`config.mk`:
```
export PLATFORM = asap7
export DESIGN_NAME = alu_op_sequencer
export DESIGN_NICKNAME = d
export VERILOG_FILES = /design/src/rtl/alu_pkg.sv /design/src/rtl/alu_regfile.sv /design/src/rtl/alu_op_sequencer.sv
export SDC_FILE = /design/constraint.sdc
export NUM_CORES = 1
export LEC_CHECK = 0
export ABC_AREA = 1
export BUFFER_PORTS_ARGS = -buffer_cell BUFx2_ASAP7_75t_R
export CORE_MARGIN = 1.5
export CORE_UTILIZATION = 55
export CORNER = TC
export CTS_CLUSTER_SIZE = 28
export DETAILED_ROUTE_END_ITERATION = 8
export PLACE_DENSITY = 0.83
export SKIP_LAST_GASP = 1
export SYNTH_ARGS = -nofsm -noshare
export SYNTH_HDL_FRONTEND = slang
export SYNTH_HIERARCHICAL = 1
export SYNTH_MINIMUM_KEEP_SIZE = 0
export SYNTH_SLANG_ARGS = --single-unit
```
`constraint.sdc`:
```
# times in ps, capacitances in fF
create_clock -name clk -period 760 [get_ports clk]
set_clock_uncertainty 20 [all_clocks]
set_input_delay 38 -clock clk [delete_from_list [all_inputs] [get_ports clk]]
set_output_delay 38 -clock clk [all_outputs]
set_load 10 [all_outputs]
```
`src/rtl/alu_pkg.sv`:
```
// Shared types for the ALU issue/writeback sequencer: ALU select encoding and
// sequencer FSM states.
package alu_pkg;

    localparam int unsigned OP_W = 2;

    typedef enum logic [OP_W-1:0] {
        ALU_PASS = 2'b00,
        ALU_ADD  = 2'b01,
        ALU_SUB  = 2'b10,
        ALU_CLR  = 2'b11
    } alu_op_t;

    typedef enum logic [1:0] {
        IDLE  = 2'b00,
        READ  = 2'b01,
        EXEC  = 2'b10,
        WRITE = 2'b11
    } seq_state_t;

endpackage

```
`src/rtl/alu_regfile.sv`:
```
// NREGS x WIDTH register file: writeback and external write ports (writeback
// has priority on the same index), two operand read ports and a debug read port.
module alu_regfile #(
    parameter  int unsigned WIDTH = 32,
    parameter  int unsigned NREGS = 8,
    localparam int unsigned AW    = $clog2(NREGS)
) (
    input  logic             clk,
    input  logic             reset,
    input  logic             wb_en_i,
    input  logic [AW-1:0]    wb_addr_i,
    input  logic [WIDTH-1:0] wb_data_i,
    input  logic             ext_en_i,
    input  logic [AW-1:0]    ext_addr_i,
    input  logic [WIDTH-1:0] ext_data_i,
    input  logic [AW-1:0]    rs1_addr_i,
    output logic [WIDTH-1:0] rs1_data_c_o,
    input  logic [AW-1:0]    rs2_addr_i,
    output logic [WIDTH-1:0] rs2_data_c_o,
    input  logic [AW-1:0]    dbg_addr_i,
    output logic [WIDTH-1:0] dbg_data_c_o
);

    logic [WIDTH-1:0] regs_q [NREGS];
    logic [WIDTH-1:0] regs_d [NREGS];

    // External write applied first so a same-index writeback overrides it
    always_comb begin
        for (int i = 0; i < int'(NREGS); i++) begin
            regs_d[i] = regs_q[i];
        end
        if (ext_en_i) begin
            regs_d[ext_addr_i] = ext_data_i;
        end
        if (wb_en_i) begin
            regs_d[wb_addr_i] = wb_data_i;
        end
    end

    always_ff @(posedge clk or posedge reset) begin
        if (reset) begin
            for (int i = 0; i < int'(NREGS); i++) begin
                regs_q[i] <= '0;
            end
        end else begin
            for (int i = 0; i < int'(NREGS); i++) begin
                regs_q[i] <= regs_d[i];
            end
        end
    end

    assign rs1_data_c_o = regs_q[rs1_addr_i];
    assign rs2_data_c_o = regs_q[rs2_addr_i];
    assign dbg_data_c_o = regs_q[dbg_addr_i];

endmodule

```
`src/rtl/alu_op_sequencer.sv`:
```
// Issue/writeback controller in front of a combinational ALU: accepts one
// instruction, drives registered ALU inputs, captures the result, writes back.
module alu_op_sequencer
    import alu_pkg::*;
#(
    parameter  int unsigned WIDTH = 32,
    parameter  int unsigned NREGS = 8,
    localparam int unsigned AW    = $clog2(NREGS)
) (
    input  logic             clk,
    input  logic             reset,
    input  logic             instr_valid,
    output logic             instr_ready,
    input  logic [1:0]       instr_op,
    input  logic [AW-1:0]    instr_rd,
    input  logic [AW-1:0]    instr_rs1,
    input  logic [AW-1:0]    instr_rs2,
    output logic [WIDTH-1:0] alu_a,
    output logic [WIDTH-1:0] alu_b,
    output logic [1:0]       alu_sel,
    input  logic [WIDTH-1:0] alu_result,
    input  logic             wr_en,
    input  logic [AW-1:0]    wr_addr,
    input  logic [WIDTH-1:0] wr_data,
    input  logic [AW-1:0]    dbg_addr,
    output logic [WIDTH-1:0] dbg_data,
    output logic             done,
    output logic [AW-1:0]    done_rd,
    output logic [WIDTH-1:0] done_data,
    output logic             zero
);

    seq_state_t       state_q, state_d;
    alu_op_t          op_q, op_d;
    logic [AW-1:0]    rd_q, rd_d;
    logic [AW-1:0]    rs1_q, rs1_d;
    logic [AW-1:0]    rs2_q, rs2_d;
    logic [WIDTH-1:0] alu_a_q, alu_a_d;
    logic [WIDTH-1:0] alu_b_q, alu_b_d;
    alu_op_t          alu_sel_q, alu_sel_d;
    logic             done_q, done_d;
    logic [AW-1:0]    done_rd_q, done_rd_d;
    logic [WIDTH-1:0] done_data_q, done_data_d;
    logic             zero_q, zero_d;

    logic [WIDTH-1:0] rs1_data_c;
    logic [WIDTH-1:0] rs2_data_c;
    logic             accept_c;
    logic             wb_en_c;

    assign instr_ready = (state_q == IDLE) && !reset;
    assign accept_c    = instr_valid && instr_ready;
    assign wb_en_c     = (state_q == WRITE);

    alu_regfile #(
        .WIDTH (WIDTH),
        .NREGS (NREGS)
    ) u_regfile (
        .clk          (clk),
        .reset        (reset),
        .wb_en_i      (wb_en_c),
        .wb_addr_i    (done_rd_q),
        .wb_data_i    (done_data_q),
        .ext_en_i     (wr_en),
        .ext_addr_i   (wr_addr),
        .ext_data_i   (wr_data),
        .rs1_addr_i   (rs1_q),
        .rs1_data_c_o (rs1_data_c),
        .rs2_addr_i   (rs2_q),
        .rs2_data_c_o (rs2_data_c),
        .dbg_addr_i   (dbg_addr),
        .dbg_data_c_o (dbg_data)
    );

    // Result/done registers load at the end of EXEC so they are live during WRITE
    always_comb begin
        state_d     = state_q;
        op_d        = op_q;
        rd_d        = rd_q;
        rs1_d       = rs1_q;
        rs2_d       = rs2_q;
        alu_a_d     = alu_a_q;
        alu_b_d     = alu_b_q;
        alu_sel_d   = alu_sel_q;
        done_d      = 1'b0;
        done_rd_d   = done_rd_q;
        done_data_d = done_data_q;
        zero_d      = zero_q;
        case (state_q)
            IDLE: begin
                if (accept_c) begin
                    op_d    = alu_op_t'(instr_op);
                    rd_d    = instr_rd;
                    rs1_d   = instr_rs1;
                    rs2_d   = instr_rs2;
                    state_d = READ;
                end
            end
            READ: begin
                alu_a_d   = rs1_data_c;
                alu_b_d   = rs2_data_c;
                alu_sel_d = op_q;
                state_d   = EXEC;
            end
            EXEC: begin
                done_d      = 1'b1;
                done_rd_d   = rd_q;
                done_data_d = alu_result;
                zero_d      = (alu_result == '0);
                state_d     = WRITE;
            end
            WRITE: begin
                state_d = IDLE;
            end
            default: begin
                state_d = IDLE;
            end
        endcase
    end

    always_ff @(posedge clk or posedge reset) begin
        if (reset) begin
            state_q     <= IDLE;
            op_q        <= ALU_PASS;
            rd_q        <= '0;
            rs1_q       <= '0;
            rs2_q       <= '0;
            alu_a_q     <= '0;
            alu_b_q     <= '0;
            alu_sel_q   <= ALU_PASS;
            done_q      <= 1'b0;
            done_rd_q   <= '0;
            done_data_q <= '0;
            zero_q      <= 1'b0;
        end else begin
            state_q     <= state_d;
            op_q        <= op_d;
            rd_q        <= rd_d;
            rs1_q       <= rs1_d;
            rs2_q       <= rs2_d;
            alu_a_q     <= alu_a_d;
            alu_b_q     <= alu_b_d;
            alu_sel_q   <= alu_sel_d;
            done_q      <= done_d;
            done_rd_q   <= done_rd_d;
            done_data_q <= done_data_d;
            zero_q      <= zero_d;
        end
    end

    assign alu_a     = alu_a_q;
    assign alu_b     = alu_b_q;
    assign alu_sel   = 2'(alu_sel_q);
    assign done      = done_q;
    assign done_rd   = done_rd_q;
    assign done_data = done_data_q;
    assign zero      = zero_q;

endmodule
```
==> Word level (Yosys, flattened, before mapping) <==
Index checks and enable logic that the tools add are counted.
{ "classes": {"muxes": 20, "bitwise": 5, "n_lt_le_gt_ge": 7, "n_reduce_logical": 8, "n_eq_ne": 4} }
{ "ops": {"columns": ["cell", "count"], "rows": [
  ["$bwmux W256", 2],
  ["$mux W256", 2],
  ["$bmux W32 S3", 3],
  ["$mux W32", 8],
  ["$demux W32 S3", 2],
  ["$logic_not A32 Y1", 1],
  ["$ge A4 B4 Y1 const B", 5],
  ["$not A3 Y4", 5],
  ["$lt A4 B1 Y1 const B", 2],
  ["$pmux W2 S4", 1],
  ["$eq A2 B2 Y1 const B", 2],
  ["$logic_and A1 B1 Y1", 4],
  ["$eq A2 B1 Y1 const B", 1],
  ["$logic_not A2 Y1", 1],
  ["$mux W2", 1],
  ["$ne A2 B2 Y1 const B", 1],
  ["$reduce_and A2 Y1", 1],
  ["$logic_not A1 Y1", 1],
  ["$mux W1", 1]
]} }
{ "totals": {"wordCells": 64, "out_inout_bits": 136, "register_bits": 372} }

==> Longest topological paths before layout <==
Gate-level depths: netlist of run 1.
{ "logic_depth": {"depth_word": 9, "depth_mapped": 11, "depth_no_buf": 8} }

==> Modules after synthesis <==
The synthesis of run 1 kept the hierarchy.
{ "modules_own_cells": {"columns": ["module", "area_each_um2", "cells_per_inst", "n_inst"], "rows": [
  ["alu_regfile", 421.245, 3612, 1],
  ["alu_op_sequencer", 75.277, 522, 1]
]} }

==> Least setup slack after synthesis of run 1 <==
OpenSTA, ideal clock, no wires.
{ "synth_path": {"path_type": "input to register", "from": "input reset", "to": "register rd_q[0]", "setup_slack_ps": 344.2, "t_arrival_ps": 377.1, "setup_time_ps": 18.8, "n_path_buf": 1, "cell_stages": 6, "required_ps": 721.2, "cell_sequence": "INVx2 AND3x4 NAND2x2 BUFx12f NAND2x1 OA21x2"} }
{ "synth_between": {"elab_chain_len": 4} }
{ "synth_rtl": {"columns": ["item", "line", "rtl"], "rows": [
  ["start: declaration", "alu_op_sequencer.sv:11", "input logic reset,"],
  ["$logic_not A1 Y1 (no source line)", null, null],
  ["$logic_and A1 B1 Y1", "alu_op_sequencer.sv:51", "assign instr_ready = (state_q == IDLE) && !reset;"],
  ["via instr_ready", "alu_op_sequencer.sv:13", "output logic instr_ready,"],
  ["$logic_and A1 B1 Y1", "alu_op_sequencer.sv:52", "assign accept_c = instr_valid && instr_ready;"],
  ["$reduce_and A2 Y1 (no source line)", null, null],
  ["end signal: assignment", "alu_op_sequencer.sv:138", "rd_q <= rd_d;"],
  ["end: declaration", "alu_op_sequencer.sv:35", "logic [AW-1:0] rd_q, rd_d;"]
]} }
The timed path passes the listed nets, and every way through them passes these cells.
A chain may end at the register's enable or synchronous reset.

==> Final worst setup path of run 1 <==
{ "layout_path": {"from": "register state_q[0]", "to": "register u_regfile/regs_q[41] in the netlist's numbering"} }
{ "layout_between": {"elab_chain_len": 2} }
{ "layout_rtl": {"columns": ["item", "line", "rtl"], "rows": [
  ["start: declaration", "alu_op_sequencer.sv:33", "seq_state_t state_q, state_d;"],
  ["start signal: assignment", "alu_op_sequencer.sv:136", "state_q <= state_d;"],
  ["$eq A2 B2 Y1", "alu_op_sequencer.sv:53", "assign wb_en_c = (state_q == WRITE);"],
  ["via wb_en_c", "alu_op_sequencer.sv:49", "logic wb_en_c;"],
  ["$mux W256", "alu_regfile.sv:35", "if (wb_en_i) begin"],
  ["end signal: indexed assignment", "alu_regfile.sv:47", "regs_q[i] <= regs_d[i];"],
  ["end: declaration", "alu_regfile.sv:24", "logic [WIDTH-1:0] regs_q [NREGS];"]
]} }
The timed path passes the listed nets, and every way through them passes these cells.

==> results of run 1 <==
synth_stat cells:
master / n
BUFx3: 71
OR3x1: 31
NOR3x1: 329
NAND2x1: 785
OAI21x1: 392
AND3x1: 66
BUFx12f: 1
BUFx4: 5
AND3x4: 1
NAND3x1: 5
NOR2x2: 5
INVx1: 420
BUFx6f: 4
BUFx5: 8
AO21x1: 199
AND2x4: 1
INVx2: 7
BUFx2: 220
DFFASRHQNx1: 372
NAND2x2: 4
AND2x2: 196
NOR2x1: 623
OR2x2: 2
BUFx4f: 9
AOI22x1: 1
TIEHIx1: 2
AOI21x1: 363
OA21x2: 12
sequential cells by signal, indices dropped and copies added, names as in the netlist:
name,count
done,1
op_q,2
u_regfile/regs_q,256
done_data,32
done_rd,3
alu_b,32
zero,1
rd_q,3
rs2_q,3
rs1_q,3
alu_a,32
alu_sel,2
state_q,2
kinds of logic after synthesis:
family / after synthesis
flip-flops: 372
AND/OR/NAND/NOR: 2048
AO/OA/AOI/OAI: 967
other: 2
buffers and inverters: 745
worst min-delay path, cell delays in order:
cell and delay [ps]:
BUFx2 15, INVx1 35, NOR2x1 26, AOI21x1 15
NAND2x1 8
per-layer routing:
metal	GRT usage, %	routed length [microns]	vias up
M2	35.9	4270	21200
M5	2.16	348	12
M3	30.8	6710	3916
M6	0	9	0
M4	7.40	3030	357
M1	-	-	13900
M7	0	0	-
worst max path at each step:
stage / startpoint / endpoint / cells past startpoint
final: state_q[0] / u_regfile/regs_q[41] / 6
after CTS: state_q[0] / u_regfile/regs_q[49] / 6
after detailed placement: state_q[0] / u_regfile/regs_q[49] / 6
after global placement: state_q[0] / u_regfile/regs_q[48] / 6
after floorplan: reset / rd_q[0] / 6
after global routing: state_q[0] / u_regfile/regs_q[52] / 6
report_power, final:
part | internal (uW) | switching [uW] | leakage (uW)
sequential | 945 | 151 | 0.0626
combinational | 1040 | 2260 | 0.280
clock | 252 | 233 | 0.0149
total | 2240 | 2640 | 0.358
layout make-up:
| cell class | count | share of cell area (%) |
|---|---|---|
| Timing Repair Buffer | 516 | 7.42 |
| Sequential cell | 372 | 25.8 |
| Tap cell | 276 | 1.47 |
| Clock inverter | 9 | 0.190 |
| Clock buffer | 33 | 1.64 |
| Multi-Input combinational cell | 3015 | 57.0 |
| Inverter | 427 | 3.52 |
| Tie cell | 372 | 2.98 |
per-stage QoR:
step           instances  util, %  hold slack (ps)  instance area, sq um  power [uW]
2_1_floorplan       4504        -             25.9                   513        3850
3_3_place_gp        4743     58.2             43.7                   519        4240
3_5_place_dp        4743     58.2             44.2                   519        4270
4_1_cts             5019     61.2            0.154                   546        4820
5_1_grt             5020     61.2            0.639                   546        5010
6_report            5020     61.2             4.76                   546        4880
repair_timing:
action / 4_1_cts / 5_1_grt
hold buffers: 234 / 0
endpoints found under the setup margin: 0 / 0
setup buffers: 0 / 0
hold endpoints to repair: 153 / 0
==> reports/qor.txt, run 1 <==
Status - finished, violations left
Failing checks - max-slew violations
Hold Path Class - input pin to flop
H-tree depth - 1
PD cells - 8930 nW/um^2
CP max stage cell - INVx2
Commonest cells after routing, fill and taps aside - 785 x NAND2x1, 623 x NOR2x1, 454 x BUFx2
Total wire length - 14.4 mm
Final Hold Viols - 0
CTS buffer count - 24
Port buffer count - 220
Hold endpoint - u_regfile/regs_q[53]
Die W - 33.0 microns
Worst Reg-to-Reg Cells - 6
CP arrival - 574 ps
Setup TNS - 0 ps
Leak - 0.358 uW
Compound-Gate Fraction of Synth Area - 21.5%
Hold_sp - wr_data[21]
Cts repair resizes - 0
CTS clock-pin slew for the worst setup and hold paths - 18 ps
Post-route ant nets - 0
1st-iter DRT viols - 810
Worst-skew pair later-pin latency - 102 ps
CP cell instances - NOR2x1 > NAND2x1 > NOR2x1 > INVx2 > AOI21x1 > NAND2x1
Synth top area share - 28.4%
Synth area leader - DFFASRHQNx1
WP buf/inv - 1
Reg2reg end - u_regfile/regs_q[41]
Avg Cell Area, Syn - 0.120 sq um
Crit Path Class - flop to flop
CTS Buffer Depth - 3
Drt pass-1 iters - 4
Routed len/inst - 2.86 microns
Measured slew at the worst slew-check pin - 365 ps
Worst Setup End Kind - flop
Clock Tree Root - BUFx8
First-pass GRT wire length - 21.0 mm
Dpl ws - 254 ps
DR vias - 39,400
Total grt overflow - 0
Area of the multi-input gates - 311 sq um
Rel. slew slack - -14.2%
Max Cap Viol - 0
HPWL Detailed - 8.90 mm
Final period util - 68.3%
Crit path max fanout - 29
Synthesized-area fraction occupied by and/or/nand/nor cells - 41.1%
GP Congestion - 0.597
CTS tree - built
Post-synthesis adder-cell area fraction - 0%
FILL cells - 4,664
Commonest non-fill, non-tap cell in the layout - NAND2x1
Core Region - 892 sq um
Total GRT Usage - 15.6%
Vias in the first global route - 34,900
Initial Utilization - 55.7%
Post-synthesis xor/xnor area fraction - 0%
Hold Crit Depth - 5
Largest family of logic cells by synthesized area - simple AND/OR/NAND/NOR gates
Worst Setup Start Kind - flop
Sequential share of the synthesized area - 28.4%
Rows - 110
Io pins - 221
CP delay by family, top - simple AND/OR/NAND/NOR gates
FMAX - 1930 MHz
Crit path largest cell delay - 135 ps
NumNets Final - 4,813
Largest net degree at the start of global routing - 131
Top post-synthesis cells by area - DFFASRHQNx1 28%, NAND2x1 14%, NOR2x1 11%
Final WS setup - 241 ps
Synth warn - 33
Share of layout cells above drive strength 1 - 16.9%
Chip height - 33.0 microns
Full die area - 1090 sq um
Clk sinks - 372
FF+latch count, synth - 372
Vias/cell - 7.85
RSZ-0062 raised after global routing - false
Sequential cell area - 141 sq um
Cell Area, Synth - 497 sq um
Drc violations - 0
# setup viols final - 0
FF-to-FF Start - state_q[0]
Reg2reg setup slack - 241 ps
Ant. Diodes - 0
VDD IR max - 3.61 mV
Final Max Slew Viols - 50
Syn Inst Count - 4,134
Layout area overhead - 9.99%
Worst Path Required - 815 ps
Minimum clock period - 519 ps
Yosys cell types - 28
(Power assumes the default switching activity.)
==> run 2, diff against run 1 <==
- ABC_AREA: 1 -> 0
- clock period: 760 -> 450 ps (I/O delays scaled with it)
==> reports/qor.txt, run 2 <==
Status - finished, violations left
Failing checks - max-slew violations, negative setup slack
Rel. slew slack - -18.7% (-4.5 points)
Post-synthesis adder-cell area fraction - 0% (unchanged)
FF+latch count, synth - 372 (unchanged)
H-tree depth - 1 (unchanged)
Top_reg_cell synth - DFFASRHQNx1
Commonest cells after routing, fill and taps aside - 541 x BUFx2, 457 x OA21x2, 373 x NAND2x1
Sequential share of the synthesized area - 34.7% (+6.3 points)
Leak - 0.317 uW (-11%)
CTS tree - built
# setup viols final - 5 (+5)
Layout area overhead - 13.1%
Synth top area share - 34.7% (+6.3 points)
Synth warn - 33 (unchanged)
Total GRT Usage - 17.4% (+1.8 points)
Vias/cell - 9.05 (+15%)
Largest Register - u_regfile/regs_q
PD cells - 17,100 nW/um^2 (+91%)
Max FFs per register - 256 (unchanged)
Avg Cell Area, Syn - 0.124 sq um (+3.6%)
Io pins - 221 (unchanged)
Chip height - 30.2 microns (-8.7%)
Synthesized-area fraction occupied by and/or/nand/nor cells - 20.1% (-21 points)
Top-count cell post-synth - OA21x2
CTS Buffer Depth - 3 (unchanged)
Die W - 30.2 microns (-8.7%)
CP arrival - 535 ps (-39 ps)
Ant. Diodes - 0 (unchanged)
Worst Path Required - 513 ps (-302 ps)
Worst hold slack - 4.83 ps (+0.0673 ps)
Post-CTS Setup Repair Bufs - 0 (unchanged)
Final WS setup - -21.4 ps (-262 ps)
GP Congestion - 0.608 (+1.9%)
Post-route ant nets - 0 (unchanged)
CTS clock-pin slew for the worst setup and hold paths - 18 ps (about the same)
Total wire length - 13.8 mm (-4.1%)
Largest net degree at the start of global routing - 161 (+23%)
Routed len/inst - 3.28 microns (+15%)
Vias in the first global route - 32,200 (-7.6%)
Commonest non-fill, non-tap cell in the layout - BUFx2
Full die area - 911 sq um (-17%)
Port buffer count - 220 (unchanged)
Synth area leader - DFFASRHQNx1
VDD IR max - 7.18 mV (+99%)
First-pass GRT wire length - 19.6 mm (-6.7%)
1st-iter DRT viols - 1,663 (+110%)
Worst-skew pair later-pin latency - 99 ps (-3 ps)
Drt pass-1 iters - 5 (+1)
Hold Path Class - input pin to flop
Initial Utilization - 55.4% (-0.25 points)
Compound-Gate Fraction of Synth Area - 34.2% (+13 points)
Cell Area, Synth - 407 sq um (-18%)
Syn Inst Count - 3,266 (-21%)
Crit path max fanout - 160 (+450%)
NumNets Final - 4,014 (-17%)
Top post-synthesis cells by area - DFFASRHQNx1 35%, OA21x2 11%, OA211x2 9.2%
Post-synth top cells - 457 x OA21x2, 373 x NAND2x1, 372 x DFFASRHQNx1
Worst Setup End Kind - flop
RSZ-0062 raised after global routing - false
HPWL Detailed - 8.08 mm (-9.2%)
Measured slew at the worst slew-check pin - 380 ps (+14.5 ps)
CTS buffer count - 22 (-8.3%)
Share of layout cells above drive strength 1 - 37.8% (+21 points)
Design Power - 7840 uW (+61%)
Clock Tree Root - BUFx8
FMAX - 2120 MHz (+10%)
Max Cap Viol - 0 (unchanged)
Drc violations - 0 (unchanged)
Fin area - 460 sq um (-16%)
Largest family of logic cells by synthesized area - compound AO/OA/AOI/OAI gates
Total grt overflow - 0 (unchanged)
Worst Setup Start Kind - flop
Rows - 100 (-9.1%)
DR vias - 38,000 (-3.7%)
Post-synthesis xor/xnor area fraction - 0% (unchanged)
Clk sinks - 372 (unchanged)
Yosys cell types - 29 (+3.6%)
Core Region - 733 sq um (-18%)
Final Max Slew Viols - 45 (-10%)
Final period util - 105% (+36 points)
Placed instance area - 427 sq um (-18%)
Minimum clock period - 471 ps (-47.6 ps)
Final Hold Viols - 0 (unchanged)
Async S/R FF share, synth - 100% (unchanged)
Crit Path Class - flop to flop
[run 2: through the flow]
step	utilization (%)	setup slack, ps	setup TNS, ps	std cells
6_report	62.7	-21.4	-93.4	4196
5_1_grt	62.7	8.89	0	4196
3_3_place_gp	58.2	88.3	0	3834
4_1_cts	62.7	76.0	0	4196
3_5_place_dp	58.2	84.5	0	3834
2_1_floorplan	-	62.5	0	3636
[run 2: report_power, final]
group,switching (uW),internal [uW]
Sequential,411,1670
Combinational,2730,2260
Clock,392,374
Total,3540,4300
[run 2: worst max-delay path, cell delays in order, from the launching register on]
cell and delay, ps:
DFFASRHQNx1 73, INVx4 12, BUFx10 39, OA211x2 117
OR3x1 36, OA21x2 21, OA21x2 23
[run 2: repair_timing]
item | in CTS | in global routing
hold endpoints to repair | 481 | 0
hold buffers | 322 | 0
setup endpoints to repair | 0 | 0
[run 2: area by class of cell]
| class | count | area [sq um] |
|---|---|---|
| fill | 3832 | 274 |
| multi-input combinational | 2184 | 221 |
| sequential | 372 | 141 |
| timing repair buffer | 623 | 49.1 |
| tie | 372 | 16.3 |
| inverter | 354 | 15.9 |
| clock buffer | 28 | 7.67 |
| tap | 251 | 7.32 |
| clock inverter | 12 | 1.62 |
[run 2: final timing paths]
check	startpoint	end	slack [ps]	depth (start not counted)
min reg2reg	alu_sel[1]	alu_sel[1]	42	1
max in group asynchronous	reset	alu_a[17]	303	7
max reg2reg	rs1_q[1]	alu_a[11]	-21	6
max	rs1_q[1]	alu_a[11]	-21	6
min	alu_result[26]	done_data[26]	5	6
min in group asynchronous	reset	u_regfile/regs_q[97]	10	7
[run 2: cells by family after synthesis]
| logic type | after synthesis |
|---|---|
| AO/OA/AOI/OAI | 1298 |
| flip-flops | 372 |
| other | 2 |
| buffers and inverters | 708 |
| AND/OR/NAND/NOR | 886 |
[run 2: routing by layer]
| layer | global-route usage [%] | vias up | wire (microns) |
|---|---|---|---|
| M6 | 0.155 | 4 | 24 |
| M7 | 0.0246 | - | 4 |
| M4 | 8.14 | 673 | 3180 |
| M3 | 35.5 | 5174 | 6500 |
| M5 | 3.91 | 22 | 585 |
| M2 | 37.8 | 19500 | 3490 |
| M1 | - | 12600 | - |
==> run 3, diff against run 2 <==
- BUFFER_PORTS_ARGS: -buffer_cell BUFx2_ASAP7_75t_R -> -buffer_cell BUFx4_ASAP7_75t_R
==> reports/qor.txt, run 3 (synthesized netlist as in run 2, its figures left out) <==
Final WS setup - 56.7 ps (+78.1 ps)
Worst Path Required - 515 ps (+2 ps)
Combinational fraction of design power - 63.9% (+0.2 points)
Crit path largest cell delay - 74 ps (-43 ps)
Routed len/inst - 3.31 microns (+0.83%)
Chip height - 30.2 microns (unchanged)
Layout area overhead - 13.7%
Rel. slew slack - 5.48% (+24 points)
Design Power - 7840 uW (about the same)
Drc violations - 0 (unchanged)
FILL cells - 3,839 (+0.18%)
CTS tree - built
Reg2reg end - alu_b[29]
DR vias - 37,800 (-0.43%)
Measured slew at the worst slew-check pin - 302 ps (-77.3 ps)
PD cells - 17,000 nW/um^2 (-0.54%)
H-tree depth - 1 (unchanged)
NumNets Final - 3,969 (-1.1%)
Port buffer count - 220 (unchanged)
Max FFs per register - 256 (unchanged)
Largest net degree at the start of global routing - 102 (-37%)
Status - complete, no violations
CP delay by family, top - buffers and inverters
Share of layout cells above drive strength 1 - 37.0% (-0.73 points)
Post-route ant nets - 0 (unchanged)
Vias/cell - 9.11 (+0.67%)
Minimum clock period - 393 ps (-78.1 ps)
Psw - 3490 uW (-1.3%)
Commonest non-fill, non-tap cell in the layout - OA21x2
Sw Share - 44.5% (-0.56 points)
Die W - 30.2 microns (unchanged)
Commonest cells after routing, fill and taps aside - 457 x OA21x2, 373 x NAND2x1, 372 x DFFASRHQNx1, 372 x TIEHIx1, 343 x INVx1
Crit path max fanout - 22 (-86%)
Final period util - 87.4% (-17 points)
FF-to-FF Start - rs2_q[1]
Sequential share of power - 26.4% (about the same)
HPWL Detailed - 8.20 mm (+1.4%)
CP max stage cell - DFFASRHQNx1
Cell internal pwr - 4350 uW (+1.0%)
Worst Setup End Kind - flop
1st-iter DRT viols - 1,684 (+1.3%)
VDD IR max - 7.11 mV (-0.94%)
CTS Buffer Depth - 3 (unchanged)
Io pins - 221 (unchanged)
RSZ-0062 raised after global routing - false
Ant. Diodes - 0 (unchanged)
GP Congestion - 0.618 (+1.6%)
Clk pwr share - 9.7% (about the same)
# setup viols final - 0 (-5)
Final Hold Viols - 0 (unchanged)
Cts repair resizes - 0
Vias in the first global route - 31,700 (-1.7%)
Max Cap Viol - 0 (unchanged)
CTS buffer count - 22 (unchanged)
Worst hold slack - 2.98 ps (-1.85 ps)
Hold Path Class - input pin to flop
Setup TNS - 0 ps (+93.4 ps)
Drt pass-1 iters - 5 (unchanged)
First-pass GRT wire length - 19.5 mm (-0.41%)
Final instance count without filler cells - 4,150 (-1.1%)
Leak - 0.326 uW (+2.7%)
Most frequent CP cell - OA21x2
Hold endpoint - u_regfile/regs_q[103]
Largest Register - u_regfile/regs_q
Dpl cells - 3,837 (+0.078%)
WP buf/inv - 3 (+1)
Total wire length - 13.7 mm (-0.28%)
Rows - 100 (unchanged)
Initial Utilization - 55.4% (unchanged)
Worst-skew pair later-pin latency - 98 ps (about the same)
FMAX - 2540 MHz (+20%)
Full die area - 911 sq um (unchanged)
Clock Tree Root - BUFx8
Core Region - 733 sq um (unchanged)
Worst Setup Start Kind - flop
Final Max Slew Viols - 0 (-100%)
Reg2reg setup slack - 57 ps (+78 ps)
Worst Reg-to-Reg Cells - 7 (+1)
CP cell instances - INVx4 > INVx1 > BUFx6f > OA211x2 > OR3x1 > OA21x2 > OA21x2
CTS clock-pin slew for the worst setup and hold paths - 19 ps (about the same)
Hold Crit Depth - 5 (-1)
Total GRT Usage - 17.3% (-0.070 points)
Total grt overflow - 0 (unchanged)
Clk sinks - 372 (unchanged)
Dpl ws - 74.4 ps (-10.1 ps)
Worst Setup SP - rs2_q[1]
Hold_sp - wr_data[7]
CP arrival - 459 ps (-76 ps)
Crit Path Class - flop to flop
[run 3: final cells by class]
type	instances	area, sq um	share of cell area (%)
Sequential cell	372	141	30.5
Tie cell	372	16.3	3.52
Multi-Input combinational cell	2184	221	47.8
Clock inverter	11	0.933	0.202
Tap cell	251	7.32	1.58
Timing Repair Buffer	578	52.1	11.3
Clock buffer	28	7.80	1.69
Inverter	354	15.9	3.44
[run 3: per-layer routing]
layer | track usage [%] | wire (microns) | up-vias
M7 | 0 | 3 | -
M4 | 7.95 | 3230 | 570
M3 | 34.6 | 6400 | 5131
M2 | 39.1 | 3550 | 19600
M5 | 3.50 | 523 | 41
M6 | 0.155 | 33 | 3
M1 | - | - | 12500
[run 3: worst min-delay path, stage by stage]
cell,delay (ps)
BUFx2,13
BUFx4,24
OR5x1,20
OA21x2,17
OA21x2,19
[run 3: how the worst max path moves through the flow]
stage	to	depth (start not counted)
after floorplan	u_regfile/regs_q[0]	1
after global routing	alu_b[29]	7
final	alu_b[29]	7
after CTS	alu_b[29]	7
after global placement	alu_b[30]	7
after detailed placement	alu_b[30]	7
[run 3: timing repair]
| action | CTS | global route |
|---|---|---|
| setup buffers | 0 | 0 |
| hold endpoints to repair | 593 | 8 |
| hold buffers | 268 | 6 |
[run 3: metrics by stage]
step,util [%],cell area (sq um)
after floorplan,-,423
after global placement,59.1,433
after detailed placement,59.1,433
after CTS,63.0,462
after global routing,63.0,462
final,63.0,462
[run 3: power groups by stage]
stage / clock, uW / sequential, uW / combinational [uW]
6_report: 758 / 2070 / 5010
3_3_place_gp: 0 / 2080 / 4770
2_1_floorplan: 0 / 2030 / 4080
4_1_cts: 743 / 2060 / 4920
3_5_place_dp: 0 / 2090 / 4800
5_1_grt: 772 / 2090 / 5140
